--- config.mk ---
export PLATFORM = asap7
export DESIGN_NAME = instr_queue
export DESIGN_NICKNAME = d
export VERILOG_FILES = /design/src/rtl/instr_queue.sv
export SDC_FILE = /design/constraint.sdc
export NUM_CORES = 1
export LEC_CHECK = 0
export BUFFER_PORTS_ARGS = -buffer_cell BUFx2_ASAP7_75t_R
export CAP_MARGIN = 20
export CORE_MARGIN = 1
export CORE_UTILIZATION = 25
export CORNER = BC
export CTS_CLUSTER_DIAMETER = 25
export DETAILED_ROUTE_END_ITERATION = 10
export GPL_ROUTABILITY_DRIVEN = 0
export GPL_TIMING_DRIVEN = 0
export PLACE_DENSITY = 0.44
export SYNTH_ARGS = -nofsm -noshare
export SYNTH_HDL_FRONTEND = slang
export SYNTH_SLANG_ARGS = --single-unit
--- constraint.sdc ---
# times in ps, capacitances in fF
create_clock -name clk -period 480 [get_ports clk]
set_input_delay 24 -clock clk [delete_from_list [all_inputs] [get_ports clk]]
set_output_delay 24 -clock clk [all_outputs]
set_load 0.5 [all_outputs]
--- src/rtl/instr_queue.sv ---
// ----------------------------------------------------------------------------
// instr_queue
//   Prefetch queue between fetch and decode. Every PC that fetch presents while
//   the queue has room is sent to instruction memory. The word that returns one
//   cycle later is paired with its PC and pushed into a DEPTH-entry FIFO that
//   decode drains. A branch flush discards queued entries and the in-flight read.
//
// Ports
//   clk             clock, all state updates on posedge
//   rst_i           asynchronous reset, active-high
//   pc_i            PC from fetch
//   pc_valid_i      pc_i holds a PC to fetch this cycle
//   stall_o         queue cannot accept a PC this cycle
//   flush_i         branch taken: drop queued and in-flight entries
//   imem_req_o      instruction-memory read strobe
//   imem_addr_o     instruction-memory read address
//   imem_rdata_i    read data, valid one cycle after imem_req_o
//   instr_valid_o   head entry is valid
//   instr_o         head instruction word
//   instr_pc_o      PC of the head instruction
//   decode_ready_i  decode consumes the head this cycle
// ----------------------------------------------------------------------------
module instr_queue #(
    parameter int DEPTH = 4,
    parameter int AW    = 8,
    parameter int IW    = 16
) (
    input  logic          clk,
    input  logic          rst_i,
    input  logic [AW-1:0] pc_i,
    input  logic          pc_valid_i,
    output logic          stall_o,
    input  logic          flush_i,
    output logic          imem_req_o,
    output logic [AW-1:0] imem_addr_o,
    input  logic [IW-1:0] imem_rdata_i,
    output logic          instr_valid_o,
    output logic [IW-1:0] instr_o,
    output logic [AW-1:0] instr_pc_o,
    input  logic          decode_ready_i
);

    localparam int PW = $clog2(DEPTH);
    localparam int CW = PW + 1;
    localparam logic [CW:0] FULL_LVL = (CW+1)'(DEPTH);

    logic [AW-1:0] pc_mem_r   [DEPTH];
    logic [IW-1:0] word_mem_r [DEPTH];
    logic [PW-1:0] wr_ptr_r;
    logic [PW-1:0] rd_ptr_r;
    logic [CW-1:0] count_r;
    logic [CW-1:0] count_next_s;
    logic          inflight_r;
    logic [AW-1:0] inflight_pc_r;
    logic          stall_r;
    logic          stall_next_s;
    logic          valid_r;
    logic          accept_s;
    logic          push_s;
    logic          pop_s;

    // Reset is gated in so no read strobe escapes while the block is held in reset.
    assign accept_s = pc_valid_i & ~stall_r & ~flush_i & ~rst_i;
    assign push_s   = inflight_r & ~flush_i;
    assign pop_s    = valid_r & decode_ready_i & ~flush_i;

    assign imem_req_o    = accept_s;
    assign imem_addr_o   = pc_i;
    assign stall_o       = stall_r;
    assign instr_valid_o = valid_r;
    assign instr_o       = word_mem_r[rd_ptr_r];
    assign instr_pc_o    = pc_mem_r[rd_ptr_r];

    // Next occupancy of the FIFO.
    always_comb begin
        count_next_s = count_r;
        if (flush_i) begin
            count_next_s = {CW{1'b0}};
        end else begin
            case ({push_s, pop_s})
                2'b10:   count_next_s = count_r + CW'(1);
                2'b01:   count_next_s = count_r - CW'(1);
                default: count_next_s = count_r;
            endcase
        end
    end

    // Stall once stored entries plus the outstanding read fill the queue; the
    // reserved slot is what lets a returning word always find space.
    always_comb begin
        stall_next_s = 1'b0;
        if (({1'b0, count_next_s} + {{CW{1'b0}}, accept_s}) >= FULL_LVL) begin
            stall_next_s = 1'b1;
        end else begin
            stall_next_s = 1'b0;
        end
    end

    // Control state: in-flight tracking, pointers, occupancy and registered flags.
    always_ff @(posedge clk or posedge rst_i) begin
        if (rst_i) begin
            inflight_r    <= 1'b0;
            inflight_pc_r <= {AW{1'b0}};
            wr_ptr_r      <= {PW{1'b0}};
            rd_ptr_r      <= {PW{1'b0}};
            count_r       <= {CW{1'b0}};
            stall_r       <= 1'b0;
            valid_r       <= 1'b0;
        end else begin
            inflight_r <= accept_s;
            if (accept_s) begin
                inflight_pc_r <= pc_i;
            end else begin
                inflight_pc_r <= inflight_pc_r;
            end
            if (flush_i) begin
                wr_ptr_r <= {PW{1'b0}};
                rd_ptr_r <= {PW{1'b0}};
            end else begin
                if (push_s) begin
                    wr_ptr_r <= wr_ptr_r + PW'(1);
                end else begin
                    wr_ptr_r <= wr_ptr_r;
                end
                if (pop_s) begin
                    rd_ptr_r <= rd_ptr_r + PW'(1);
                end else begin
                    rd_ptr_r <= rd_ptr_r;
                end
            end
            count_r <= count_next_s;
            stall_r <= stall_next_s;
            valid_r <= (count_next_s != {CW{1'b0}});
        end
    end

    // Entry storage: the returning word is written alongside the PC that fetched it.
    always_ff @(posedge clk or posedge rst_i) begin
        if (rst_i) begin
            for (int i = 0; i < DEPTH; i++) begin
                pc_mem_r[i]   <= {AW{1'b0}};
                word_mem_r[i] <= {IW{1'b0}};
            end
        end else begin
            if (push_s) begin
                pc_mem_r[wr_ptr_r]   <= inflight_pc_r;
                word_mem_r[wr_ptr_r] <= imem_rdata_i;
            end else begin
                pc_mem_r[wr_ptr_r]   <= pc_mem_r[wr_ptr_r];
                word_mem_r[wr_ptr_r] <= word_mem_r[wr_ptr_r];
            end
        end
    end

endmodule
After elaboration in Yosys (flattened, before gate mapping). Cells that the tools add are included. W data, S select, Z words.

Reduce and logical (&&, ||, !) cells: 4. Add/sub/neg operators: 5. Magnitude comparators: 4. Bitwise gates (word level): 11. Muxes and demuxes: 29. Equal/unequal tests: 2.

Operators with widths (number): $bwmux W64 (2); $mux W16 (5); $bmux W16 S2 (2); $bwmux W32 (2); $mux W64 (1); $mux W8 (5); $bmux W8 S2 (2); $demux W16 S2 (1); $mux W32 (1); $demux W8 S2 (1); $mux W2 (4); $and A1 B1 Y1 (6); $ge A3 B3 Y1 const B (2); $not A2 Y3 (2); $pmux W3 S2 (1); $add A2 B1 Y2 const B (2); $add A3 B1 Y4 (1); $ge A4 B3 Y1 const B (1); $reduce_bool A2 Y1 (2); $add A3 B1 Y3 const B (1); $lt A3 B1 Y1 const B (1); $mux W3 (1); $not A1 Y1 (3); $reduce_bool A3 Y1 (1); 5 further kinds (5).

Flip-flop bits (word level): 114. Word-level logic and storage cells: 70. Output and inout bits: 35. Input bits: 29.

Longest topological paths before layout. Gate-level depths: netlist of the first run.

Word-level depth: 8. Mapped depth: 9. Depth with buffers taken out: 9.

Worst setup path after synthesis of the first run. Ideal clock, no wire load.

Path kind: register to register. From: reg valid_r (netlist: instr_valid_o). To: reg valid_r (netlist: instr_valid_o). Clock period less this slack: 207.3 ps. Setup slack: 272.7 ps. Data arrival time: 192.5 ps. Data required time: 465.3 ps. Stages on the path, launching flop included: 9. Buffers on the path: 0. Library setup time: 14.7 ps. Path through: DFFASRHQNx1 INVx2 NAND2x1 OR3x1 FAx1 OA211x2 OR3x1 AOI21x1 AO31x2.

Cells in the longest elaborated chain, start to end: 6. Elaborated cells between the ends (all ways): 7. Classes of those cells: eq/ne (2); mux (2); bitwise (2); reduce/logical (1).

Ends and longest elaborated chain: start, declared (line 57) `logic valid_r;`; start signal, assigned (line 133) `valid_r <= (count_next_s != {CW{1'b0}});`; $and A1 B1 Y1 * (2 in a row) (line 65) `assign pop_s = valid_r & decode_ready_i & ~flush_i;`; $eq A2 B1 Y1 / $eq A2 B2 Y1 (equally long branches) (line 80) `case ({push_s, pop_s})`; $pmux W3 S2 * (line 80); $mux W3 * (line 77) `if (flush_i) begin`; named net count_next_s[2] (line 52) `logic [CW-1:0] count_next_s;`; $reduce_bool A3 Y1 * (line 133).

The timed path passes the listed nets; every way through them passes the cells marked *. A chain may end at the register's enable or synchronous reset.

Final worst setup path of the first run.
From: reg rd_ptr_r[1]. To: out instr_pc_o[5].

Cells in the longest elaborated chain, start to end: 4.

Ends and longest elaborated chain: start, declared (line 50) `logic [PW-1:0] rd_ptr_r;`; start signal, assigned (line 105) `rd_ptr_r <= {PW{1'b0}};`; start signal, assigned (line 118) `rd_ptr_r <= {PW{1'b0}};`; start signal, assigned (line 126) `rd_ptr_r <= rd_ptr_r + PW'(1);`; $not A2 Y3 (not written as such) (line 72) `assign instr_pc_o = pc_mem_r[rd_ptr_r];`; $bmux W8 S2 (line 72); $mux W8 (not written as such) (2 in a row) (line 72); end, declared (line 39) `output logic [AW-1:0] instr_pc_o,`.

Every way passes these cells. The select of a mux whose other input is x is not followed.

==> results of run 1 <==
## critical path, delay by kind of cell (launching register included)
kind            cells  cell delay (ps)
buf+inv             3               74
flops               1               60
compound gates      2               52
## layer usage
| metal | wire length, um | vias up |
|---|---|---|
| M5 | 36 | 0 |
| M2 | 934 | 3500 |
| M6 | 0 | 0 |
| M1 | - | 2346 |
| M7 | 0 | - |
| M4 | 112 | 37 |
| M3 | 1020 | 200 |
## path summary, 6_finish.rpt
path,startpoint,end,slack [ps],cells after the start
max,rd_ptr_r[1]$_DFFE_PP0P_,instr_pc_o[5],204,5
max in group asynchronous,rst_i,word_mem_r[51]$_DFFE_PP0P_,435,5
min,imem_rdata_i[8],word_mem_r[40]$_DFFE_PP0P_,3,4
max reg2reg,instr_valid_o$_DFF_PP0_,instr_valid_o$_DFF_PP0_,259,8
min in group asynchronous,rst_i,count_r[1]$_DFF_PP0_,5,5
min reg2reg,pc_mem_r[19]$_DFFE_PP0P_,pc_mem_r[19]$_DFFE_PP0P_,41,1
## registers in the layout, summed over array words and instances, names as in the netlist
signal	cells
inflight_pc_r	8
word_mem_r	64
stall_o	1
count_r	3
inflight_r	1
pc_mem_r	32
rd_ptr_r	2
wr_ptr_r	2
instr_valid_o	1
## synth_stat cells
master / instances
OR3x1: 6
AO21x1: 114
XNOR2x2: 4
BUFx2: 39
DFFASRHQNx1: 114
NAND3x1: 1
BUFx6f: 2
AND2x2: 51
OA21x2: 24
XOR2x2: 1
INVx5: 1
AND4x1: 1
NOR2x1: 59
INVx1: 56
AND5x1: 1
TIEHIx1: 1
AOI21x1: 17
OAI21x1: 1
FAx1: 1
NAND2x1: 50
OA211x2: 25
INVx2: 3
BUFx3: 4
AND3x1: 7
OR4x1: 6
AO31x2: 1
## power by group through the flow
stage                     clock (W)  combinational, W  sequential [W]
after floorplan                   0          0.000259        0.000440
after global placement            0          0.000354        0.000448
after detailed placement          0          0.000357        0.000443
after CTS                  0.000407          0.000378        0.000436
after global routing       0.000421          0.000396        0.000440
final                      0.000401          0.000374        0.000436
## final cells by class
cell class | instances | share of cell area, %
Sequential cell | 114 | 39.6
Multi-Input combinational cell | 370 | 31.9
Timing Repair Buffer | 142 | 9.94
Tie cell | 114 | 4.57
Tap cell | 134 | 3.58
Buffer | 45 | 3.19
Clock buffer | 18 | 3.15
Inverter | 60 | 2.52
Clock inverter | 14 | 1.56
## per-stage QoR
stage	total power (W)	area (um2)	std cells	hold WS (ps)
2_1_floorplan	0.000699	89.2	703	26.9
3_3_place_gp	0.000802	97.7	900	40.5
3_5_place_dp	0.000801	98.4	902	35.8
4_1_cts	0.00122	109	1009	0.161
5_1_grt	0.00126	109	1011	0.428
6_report	0.00121	109	1011	2.59
## kinds of logic (layout without fill, tap and decap cells)
group | Yosys count | in the layout
other cells | 1 | 114
fa+ha+maj | 1 | 1
xor+xnor | 5 | 5
simple gates | 182 | 182
flops | 114 | 114
compound gates | 182 | 182
buf+inv | 105 | 279
==> out/metrics.csv, run 1 <==
stage,metric,value,unit
run_status,status,finished clean,
logic_synthesis,synth_top_area_share,51.3,%
final_layout,flow.area_growth_from_synthesis,29.5,%
cts,post_cts_resize_count,0,
place,portBuffers,63,
critical_path,crit_path_start_kind,flip-flop,
critical_path,worst_ep_arrival_time,252,ps
logic_synthesis,synth_comb_area_leader,compound AO/OA/AOI/OAI gates,
logic_synthesis,synth_compound_area_share,21.0,%
cts,clock-sinks,114,
critical_path,worstSetupPathType,reg2out,
final_layout,n_antenna_cell,0,
logic_synthesis,synth_area_leaders,"DFFASRHQNx1 (51%), AO21x1 (12%), NOR2x1 (6.1%), AND2x2 (5.3%), NAND2x1 (5.2%)",
timing,period_needed,276,ps
timing,setup_tns,0,ps
final_layout,ff_latch_area,43.2,um2
pwr,seqPwrFrac,36.0,%
place,place.detailed.hpwl,1400,um
route,avgViaCountPerCell,6.02,
final_layout,layout_commonest_cell,BUFx2,
logic_synthesis,synth_simple_gate_area_share,19.1,%
floorplan,io_pins,64,
hold_path,hp-class,in2reg,
critical_path,cpMaxStageDelayCell,DFFASRHQNx1,
logic_synthesis,yosysUniqueCellTypes,26,
timing,relSlewSlack,71.4,%
cts,postCtsSetupRepairBufs,0,
global_route,grt_use_m4,1.81,%
floorplan,placeableCoreArea,331,um2
critical_path,critPathRequiredTime,456,ps
timing,tightestPinTransition,91.7,ps
logic_synthesis,ys_ff_latch,114,
cts,clock_latency,64,ps
final_layout,multi_input_area,34.8,um2
logic_synthesis,syn_inst,590,
pwr,clkPwrFrac,33.1,%
timing,max_clock_freq,3630,MHz
logic_synthesis,synth_area,84.3,um2
pwr,leakagePower,58.5,nW
route,vias,6083,
route,detail_route.first_pass.iterations,3,
timing,setup-violations-final,0,
run,maxCapViolations,0,
floorplan,die_w,20.4,um
timing,fin_crit_sh,57.5,%
timing,finClkSkew,5.95,ps
final_layout,layout.nets,894,
global_route,top_usage_layer,M2,
final_layout,layout-drive-gt1-share,37.6,%
critical_path,crit_top_cell,BUFx2,
cts,root_buffer,BUFx4,
global_route,use_m2,15.4,%
floorplan,fp-row-count,67,
critical_path,crit_path_max_incr_delay,60,ps
timing,setup_slack,204,ps
cts,ctsHtreeMaxLevel,4,
timing,drv_slew,0,
timing,finalHoldViolCount,0,
global_route,grt_first_pass_wirelength,3210,um
floorplan,start_util,25.4,%
final_layout,mostFrequentLayoutCells,"BUFx2 (180), AO21x1 (114), DFFASRHQNx1 (114), TIEHIx1 (114), NOR2x1 (59)",
logic_synthesis,synth_xor_area_share,0.952,%
final_layout,post-route-util,33.0,%
logic_synthesis,ys_seq_area_share,51.3,%
global_route,overflow,0,
critical_path,critPathMaxFanout,10,
pwr,comb_power_share,30.9,%
floorplan,die_y,20.4,um
pwr,p_int,0.000809,W
critical_path,cp-end-kind,output pin,
logic_synthesis,yosysWarnings,1,
logic_synthesis,synth_fa_ha_area_share,0.242,%
cts,tritoncts,built,
place,pre_cts_ws,261,ps
pwr,ir_drop,2.65,mV
global_route,grt_max_degree,57,
global_route,grt_pass1_vias,5776,
global_route,grtUsageTotal,6.39,%
cts,clkTransAtPathRegs,13,ps
timing,rsz0062_at_grt,false,
pwr,switchingPower,0.000401,W
route,drtAntennaViolNets,0,
logic_synthesis,yosysTopAreaCell,DFFASRHQNx1,
route,drt_iter0_markers,153,
route,wl_per_cell,2.08,um
logic_synthesis,syn_avg_cell_area,0.143,um2
global_route,grt_util_m3,12.5,%
final_layout,fillCellCount,1675,
pwr,cellPowerDensity,11100,nW/um2
pwr,switching_share,33.1,%
route,drc_errors,0,
route,drt-total-wl,2100,um
critical_path,path_cells,"INVx1, BUFx2, OA211x2, AO21x1, BUFx2",
cts,cts_max_path_buffers,2,
cts,hold_buffers,75,
cts,cts_buffers,17,
floorplan,dieArea,415,um2
Note: power is estimated with default switching activity, not from simulation.
==> run 2: changes to the inputs <==
==> constraint.sdc (replaced) <==
# times in ps, capacitances in fF
create_clock -name clk -period 275 [get_ports clk]
set_input_delay 13.75 -clock clk [delete_from_list [all_inputs] [get_ports clk]]
set_output_delay 13.75 -clock clk [all_outputs]
set_load 0.5 [all_outputs]
==> out/metrics.csv, run 2 (synthesized netlist as in run 1, its figures left out) <==
stage,metric,value,unit,change
run_status,status,finished clean,,
cts,tritoncts,built,,
place,portBuffers,63,,unchanged
timing,finClkSkew,6.01,ps,+0.0563 ps
cts,cts_max_path_buffers,2,,unchanged
route,drtAntennaViolNets,0,,unchanged
route,vias,6234,,+2.5%
critical_path,critPathMaxFanout,10,,unchanged
route,detail_route.first_pass.iterations,4,,+1
pwr,comb_power_share,31.7,%,+0.8 points
cts,root_buffer,BUFx4,,
run,maxCapViolations,0,,unchanged
critical_path,path_cells,"BUFx2, BUFx2, BUFx2, AO21x1, AO21x1, BUFx2",,
final_layout,layout.nets,925,,+3.5%
timing,drv_slew,0,,unchanged
timing,tightestPinTransition,91.9,ps,+0.195 ps
critical_path,crit_top_cell,BUFx2,,
pwr,switchingPower,0.000704,W,+76%
final_layout,layout-drive-gt1-share,39.8,%,+2.1 points
cts,clock_latency,64,ps,about the same
floorplan,die_w,20.4,um,unchanged
timing,fin_crit_sh,94.6,%,
pwr,p_int,0.00143,W,+77%
final_layout,fillCellCount,1710,,+2.1%
pwr,leakagePower,60.5,nW,+3.3%
pwr,switching_share,33.0,%,-0.12 points
final_layout,post-route-util,33.7,%,+0.69 points
pwr,seqPwrFrac,35.6,%,-0.4 points
final_layout,largest_register_ffs,64,,unchanged
cts,cts_buffers,17,,unchanged
critical_path,critPathTopFamily,buffers and inverters,,
final_layout,top_register,word_mem_r,,
critical_path,worstSetupPathType,reg2out,,
final_layout,flow.area_growth_from_synthesis,32.2,%,
critical_path,crit_path_start_kind,flip-flop,,
hold_path,hp-class,in2reg,,
timing,relSlewSlack,71.3,%,about the same
cts,clock-sinks,114,,unchanged
global_route,overflow,0,,unchanged
floorplan,start_util,25.4,%,unchanged
route,drc_errors,0,,unchanged
timing,period_needed,260,ps,
route,avgViaCountPerCell,5.98,,-0.57%
final_layout,n_antenna_cell,0,,unchanged
floorplan,placeableCoreArea,331,um2,unchanged
timing,max_clock_freq,3840,MHz,
final_layout,layout_commonest_cell,BUFx2,,
place,place.detailed.hpwl,1400,um,unchanged
critical_path,crit_buf_inv,4,,+1
floorplan,die_y,20.4,um,unchanged
cts,clkTransAtPathRegs,11,ps,-2 ps
pwr,cellPowerDensity,19200,nW/um2,+73%
timing,setup_tns,0,ps,unchanged
cts,ctsHtreeMaxLevel,4,,unchanged
global_route,grt_pass1_vias,5977,,+3.5%
pwr,ir_drop,4.64,mV,+75%
final_layout,mostFrequentLayoutCells,"BUFx2 (209), AO21x1 (114), DFFASRHQNx1 (114), TIEHIx1 (114), NOR2x1 (59)",,
critical_path,worst_ep_arrival_time,246,ps,-5 ps
pwr,clkPwrFrac,32.7,%,-0.4 points
floorplan,dieArea,415,um2,unchanged
timing,rsz0062_at_grt,false,,
global_route,grt_max_degree,57,,unchanged
timing,finalHoldViolCount,0,,unchanged
route,drt-total-wl,2110,um,+0.48%
critical_path,critPathRequiredTime,261,ps,-195 ps
route,wl_per_cell,2.02,um,-2.5%
timing,setup-violations-final,0,,unchanged
floorplan,fp-row-count,67,,unchanged
critical_path,crit_path_max_incr_delay,38,ps,-22 ps
critical_path,cpMaxStageDelayCell,DFFASRHQNx1,,
floorplan,io_pins,64,,unchanged
global_route,grt_first_pass_wirelength,3250,um,+1.5%
route,drt_iter0_markers,150,,-2.0%
global_route,grtUsageTotal,6.46,%,+0.069 points
final_layout,top_regs,"word_mem_r (64), pc_mem_r (32), inflight_pc_r (8)",,
critical_path,cp-end-kind,output pin,,
run 2: changes by cell type in the layout (fill, tap and decap cells not counted), sizes merged:
cell  delta
BUF     +31
run 2: timing repair:
item,in CTS,in global routing
gates resized for setup,0,1
setup buffers,0,1
endpoints found under the setup margin,0,9
hold endpoints to repair,192,0
hold buffers,107,0
run 2: per-stage QoR:
stage / instance area [um2] / total power, W / hold WS [ps] / setup WS (ps) / instances
6_report: 111 / 0.00214 / 3.38 / 14.9 / 1042
5_1_grt: 111 / 0.00222 / 0.291 / 4.27 / 1042
4_1_cts: 111 / 0.00216 / 1.78 / 4.92 / 1041
3_5_place_dp: 98.4 / 0.00140 / 25.6 / 55.7 / 902
3_3_place_gp: 97.7 / 0.00140 / 31.2 / -42.3 / 900
2_1_floorplan: 89.2 / 0.00122 / 16.7 / 50.4 / 703
run 2: path summary, 6_finish.rpt:
kind	end	cells past startpoint	from	slack, ps
max in group asynchronous	word_mem_r[52]$_DFFE_PP0P_	6	rst_i	226
min in group asynchronous	count_r[0]$_DFF_PP0_	6	rst_i	7
worst min register to register	pc_mem_r[19]$_DFFE_PP0P_	1	pc_mem_r[19]$_DFFE_PP0P_	41
worst min-delay path	inflight_r$_DFF_PP0_	6	pc_valid_i	3
worst max-delay path	instr_pc_o[5]	6	rd_ptr_r[0]$_DFFE_PP0P_	15
worst max register to register	instr_valid_o$_DFF_PP0_	9	instr_valid_o$_DFF_PP0_	44
run 2: power by group through the flow:
| stage | clock network, W | registers (W) | logic (W) |
|---|---|---|---|
| 2_1_floorplan | 0 | 0.000768 | 0.000453 |
| 3_3_place_gp | 0 | 0.000782 | 0.000619 |
| 3_5_place_dp | 0 | 0.000774 | 0.000624 |
| 4_1_cts | 0.000711 | 0.000762 | 0.000683 |
| 5_1_grt | 0.000735 | 0.000768 | 0.000716 |
| 6_report | 0.000699 | 0.000760 | 0.000676 |
run 2: worst register-to-register path, delay by kind of cell, from the launching register on:
family / cells / stage delay [ps]
buffers and inverters: 2 / 28
adder cells (fa/ha/maj): 1 / 17
flip-flops: 1 / 48
AO/OA/AOI/OAI: 3 / 64
AND/OR/NAND/NOR: 3 / 62
run 2: per-layer routing:
layer | vias to the layer above | wire (um) | GRT usage [%]
M1 | 2408 | - | -
M2 | 3560 | 920 | 15.6
M3 | 231 | 1030 | 12.7
M4 | 35 | 123 | 1.78
M5 | 0 | 38 | 1.53
M6 | 0 | 0 | 0
M7 | - | 0 | 0
run 2: layout make-up:
cell class | instances | area (um2) | area share (%)
Sequential cell | 114 | 43.2 | 38.8
Multi-Input combinational cell | 370 | 34.8 | 31.2
Timing Repair Buffer | 173 | 13.1 | 11.8
Tie cell | 114 | 4.99 | 4.47
Tap cell | 134 | 3.91 | 3.51
Buffer | 45 | 3.50 | 3.14
Clock buffer | 18 | 3.44 | 3.09
Inverter | 60 | 2.76 | 2.47
Clock inverter | 14 | 1.71 | 1.53
==> run 3: changes to the inputs <==
--- a/config.mk
+++ b/config.mk
@@ -15,6 +15,7 @@
 export GPL_ROUTABILITY_DRIVEN = 0
 export GPL_TIMING_DRIVEN = 0
 export PLACE_DENSITY = 0.44
+export RECOVER_POWER = 50
 export SYNTH_ARGS = -nofsm -noshare
 export SYNTH_HDL_FRONTEND = slang
 export SYNTH_SLANG_ARGS = --single-unit
==> constraint.sdc (replaced) <==
# times in ps, capacitances in fF
create_clock -name clk -period 275 [get_ports clk]
set_input_delay 55 -clock clk [delete_from_list [all_inputs] [get_ports clk]]
set_output_delay 55 -clock clk [all_outputs]
set_load 0.5 [all_outputs]
==> out/metrics.csv, run 3 (synthesized netlist as in run 1, its figures left out) <==
stage,metric,value,unit,change
run_status,status,finished clean,,
final_layout,top_register,word_mem_r,,
cts,ctsHtreeMaxLevel,4,,unchanged
critical_path,critPathMaxFanout,10,,unchanged
final_layout,post-route-util,31.5,%,-2.2 points
critical_path,worst_ep_arrival_time,217,ps,-30 ps
final_layout,largest_register_ffs,64,,unchanged
pwr,comb_power_share,30.8,%,-0.9 points
final_layout,n_antenna_cell,0,,unchanged
global_route,grt_first_pass_wirelength,3120,um,-3.9%
final_layout,top_regs,"word_mem_r (64), pc_mem_r (32), inflight_pc_r (8)",,
critical_path,critPathRequiredTime,220,ps,-41 ps
route,wl_per_cell,2.20,um,+8.8%
pwr,switching_share,33.0,%,about the same
pwr,clkPwrFrac,33.1,%,+0.4 points
floorplan,placeableCoreArea,331,um2,unchanged
timing,relSlewSlack,33.2,%,-38 points
timing,max_clock_freq,3680,MHz,-4.2%
floorplan,io_pins,64,,unchanged
route,drt-total-wl,2070,um,-2.0%
global_route,grt_max_degree,57,,unchanged
cts,clkTransAtPathRegs,14,ps,+3 ps
pwr,leakagePower,56.9,nW,-5.9%
route,wl_m4,115,um,-6.5%
place,pre_cts_ws,30.3,ps,-25.4 ps
final_layout,layout.nets,822,,-11%
timing,tightestPinTransition,214,ps,+122 ps
floorplan,start_util,25.4,%,unchanged
timing,rsz0062_at_grt,true,,
route,avgViaCountPerCell,6.20,,+3.7%
place,portBuffers,63,,unchanged
final_layout,layout-drive-gt1-share,32.0,%,-7.7 points
pwr,p_int,0.00141,W,-1.2%
global_route,grt_pass1_vias,5442,,-9.0%
final_layout,flow.area_growth_from_synthesis,23.8,%,
route,detail_route.first_pass.iterations,4,,unchanged
run,maxCapViolations,0,,unchanged
global_route,overflow,0,,unchanged
timing,drv_slew,0,,unchanged
floorplan,die_w,20.4,um,unchanged
route,vias,5824,,-6.6%
timing,setup_slack,3.39,ps,-11.5 ps
timing,setup_tns,0,ps,unchanged
timing,period_needed,272,ps,+11.5 ps
final_layout,mostFrequentLayoutCells,"AO21x1 (114), DFFASRHQNx1 (114), TIEHIx1 (114)",,
timing,finalHoldViolCount,0,,unchanged
cts,tritoncts,built,,
route,drtAntennaViolNets,0,,unchanged
floorplan,die_y,20.4,um,unchanged
critical_path,crit_path_start_kind,flip-flop,,
route,drt_iter0_markers,112,,-25%
cts,root_buffer,BUFx4,,
timing,setup-violations-final,0,,unchanged
floorplan,dieArea,415,um2,unchanged
place,place.detailed.hpwl,1400,um,unchanged
floorplan,fp-row-count,67,,unchanged
global_route,grtUsageTotal,6.28,%,-0.18 points
timing,finClkSkew,5.98,ps,-0.0284 ps
cts,clock_latency,64,ps,about the same
timing,hold_slack,5.14,ps,+1.76 ps
pwr,seqPwrFrac,36.1,%,+0.5 points
critical_path,cp-end-kind,output pin,,
cts,cts_buffers,17,,unchanged
pwr,switchingPower,0.000696,W,-1.1%
timing,fin_crit_sh,98.8,%,+4.2 points
cts,cts_max_path_buffers,2,,unchanged
pwr,ir_drop,5.19,mV,+12%
critical_path,worstSetupPathType,reg2out,,
route,wl_m2,920,um,unchanged
route,routed.top_layer,M5,,
hold_path,hp-class,in2reg,,
cts,clock-sinks,114,,unchanged
route,m3WireLength,990,um,-3.6%
pwr,cellPowerDensity,20200,nW/um2,+5.6%
route,drc_errors,0,,unchanged
run 3: cell types whose count changed in the layout (fill, tap and decap cells not counted), sizes merged:
cell,before,now
BUF,236,133
run 3: metrics by stage:
step / total power, W / cells / instance area, um2
floorplan: 0.00122 / 703 / 89.2
global placement: 0.00140 / 900 / 97.7
detailed placement: 0.00140 / 902 / 98.4
CTS: 0.00211 / 939 / 104
global route: 0.00219 / 939 / 104
finish: 0.00211 / 939 / 104
run 3: power by group through the flow:
stage                     registers (W)  logic (W)  clock network, W
final                          0.000761   0.000650          0.000699
after floorplan                0.000768   0.000453                 0
after detailed placement       0.000774   0.000624                 0
after global placement         0.000782   0.000619                 0
after CTS                      0.000761   0.000642          0.000711
after global routing           0.000769   0.000688          0.000735
run 3: metal layers:
metal	track usage, %	up-vias
M4	1.83	40
M2	15.3	3376
M3	12.0	206
M1	-	2202
M5	1.55	0
M7	0	-
M6	0	0
run 3: worst max-delay path: stages (launching register included):
cell and delay [ps]:
DFFASRHQNx1 42, BUFx6f 18, BUFx12f 17, BUFx4f 17
AO21x1 20, AO21x1 17, BUFx2 14
run 3: cell type report:
type / count / area (um2)
Buffer: 45 / 4.08
Clock buffer: 18 / 3.44
Clock inverter: 14 / 1.71
Fill cell: 1650 / 227
Inverter: 60 / 2.74
Multi-Input combinational cell: 370 / 34.8
Sequential cell: 114 / 43.2
Tap cell: 134 / 3.91
Tie cell: 114 / 4.99
Timing Repair Buffer: 70 / 5.41
run 3: worst paths after layout:
check,startpoint,end,slack [ps],cells past startpoint
max,rd_ptr_r[0]$_DFFE_PP0P_,instr_pc_o[5],3,6
min,pc_i[0],inflight_pc_r[0]$_DFFE_PP0P_,5,2
max reg2reg,instr_valid_o$_DFF_PP0_,instr_valid_o$_DFF_PP0_,53,8
min reg2reg,pc_mem_r[19]$_DFFE_PP0P_,pc_mem_r[19]$_DFFE_PP0P_,41,1
max in group asynchronous,rst_i,word_mem_r[52]$_DFFE_PP0P_,120,4
min in group asynchronous,rst_i,inflight_pc_r[2]$_DFFE_PP0P_,21,3
run 3: repair_timing:
| action | 4_1_cts | 5_1_grt |
|---|---|---|
| gates resized for setup | 13 | 16 |
| pin swaps | 0 | 3 |
| hold buffers | 1 | 0 |
| setup buffers | 4 | 0 |
| hold endpoints to repair | 10 | 0 |
| setup endpoints to repair | 24 | 24 |
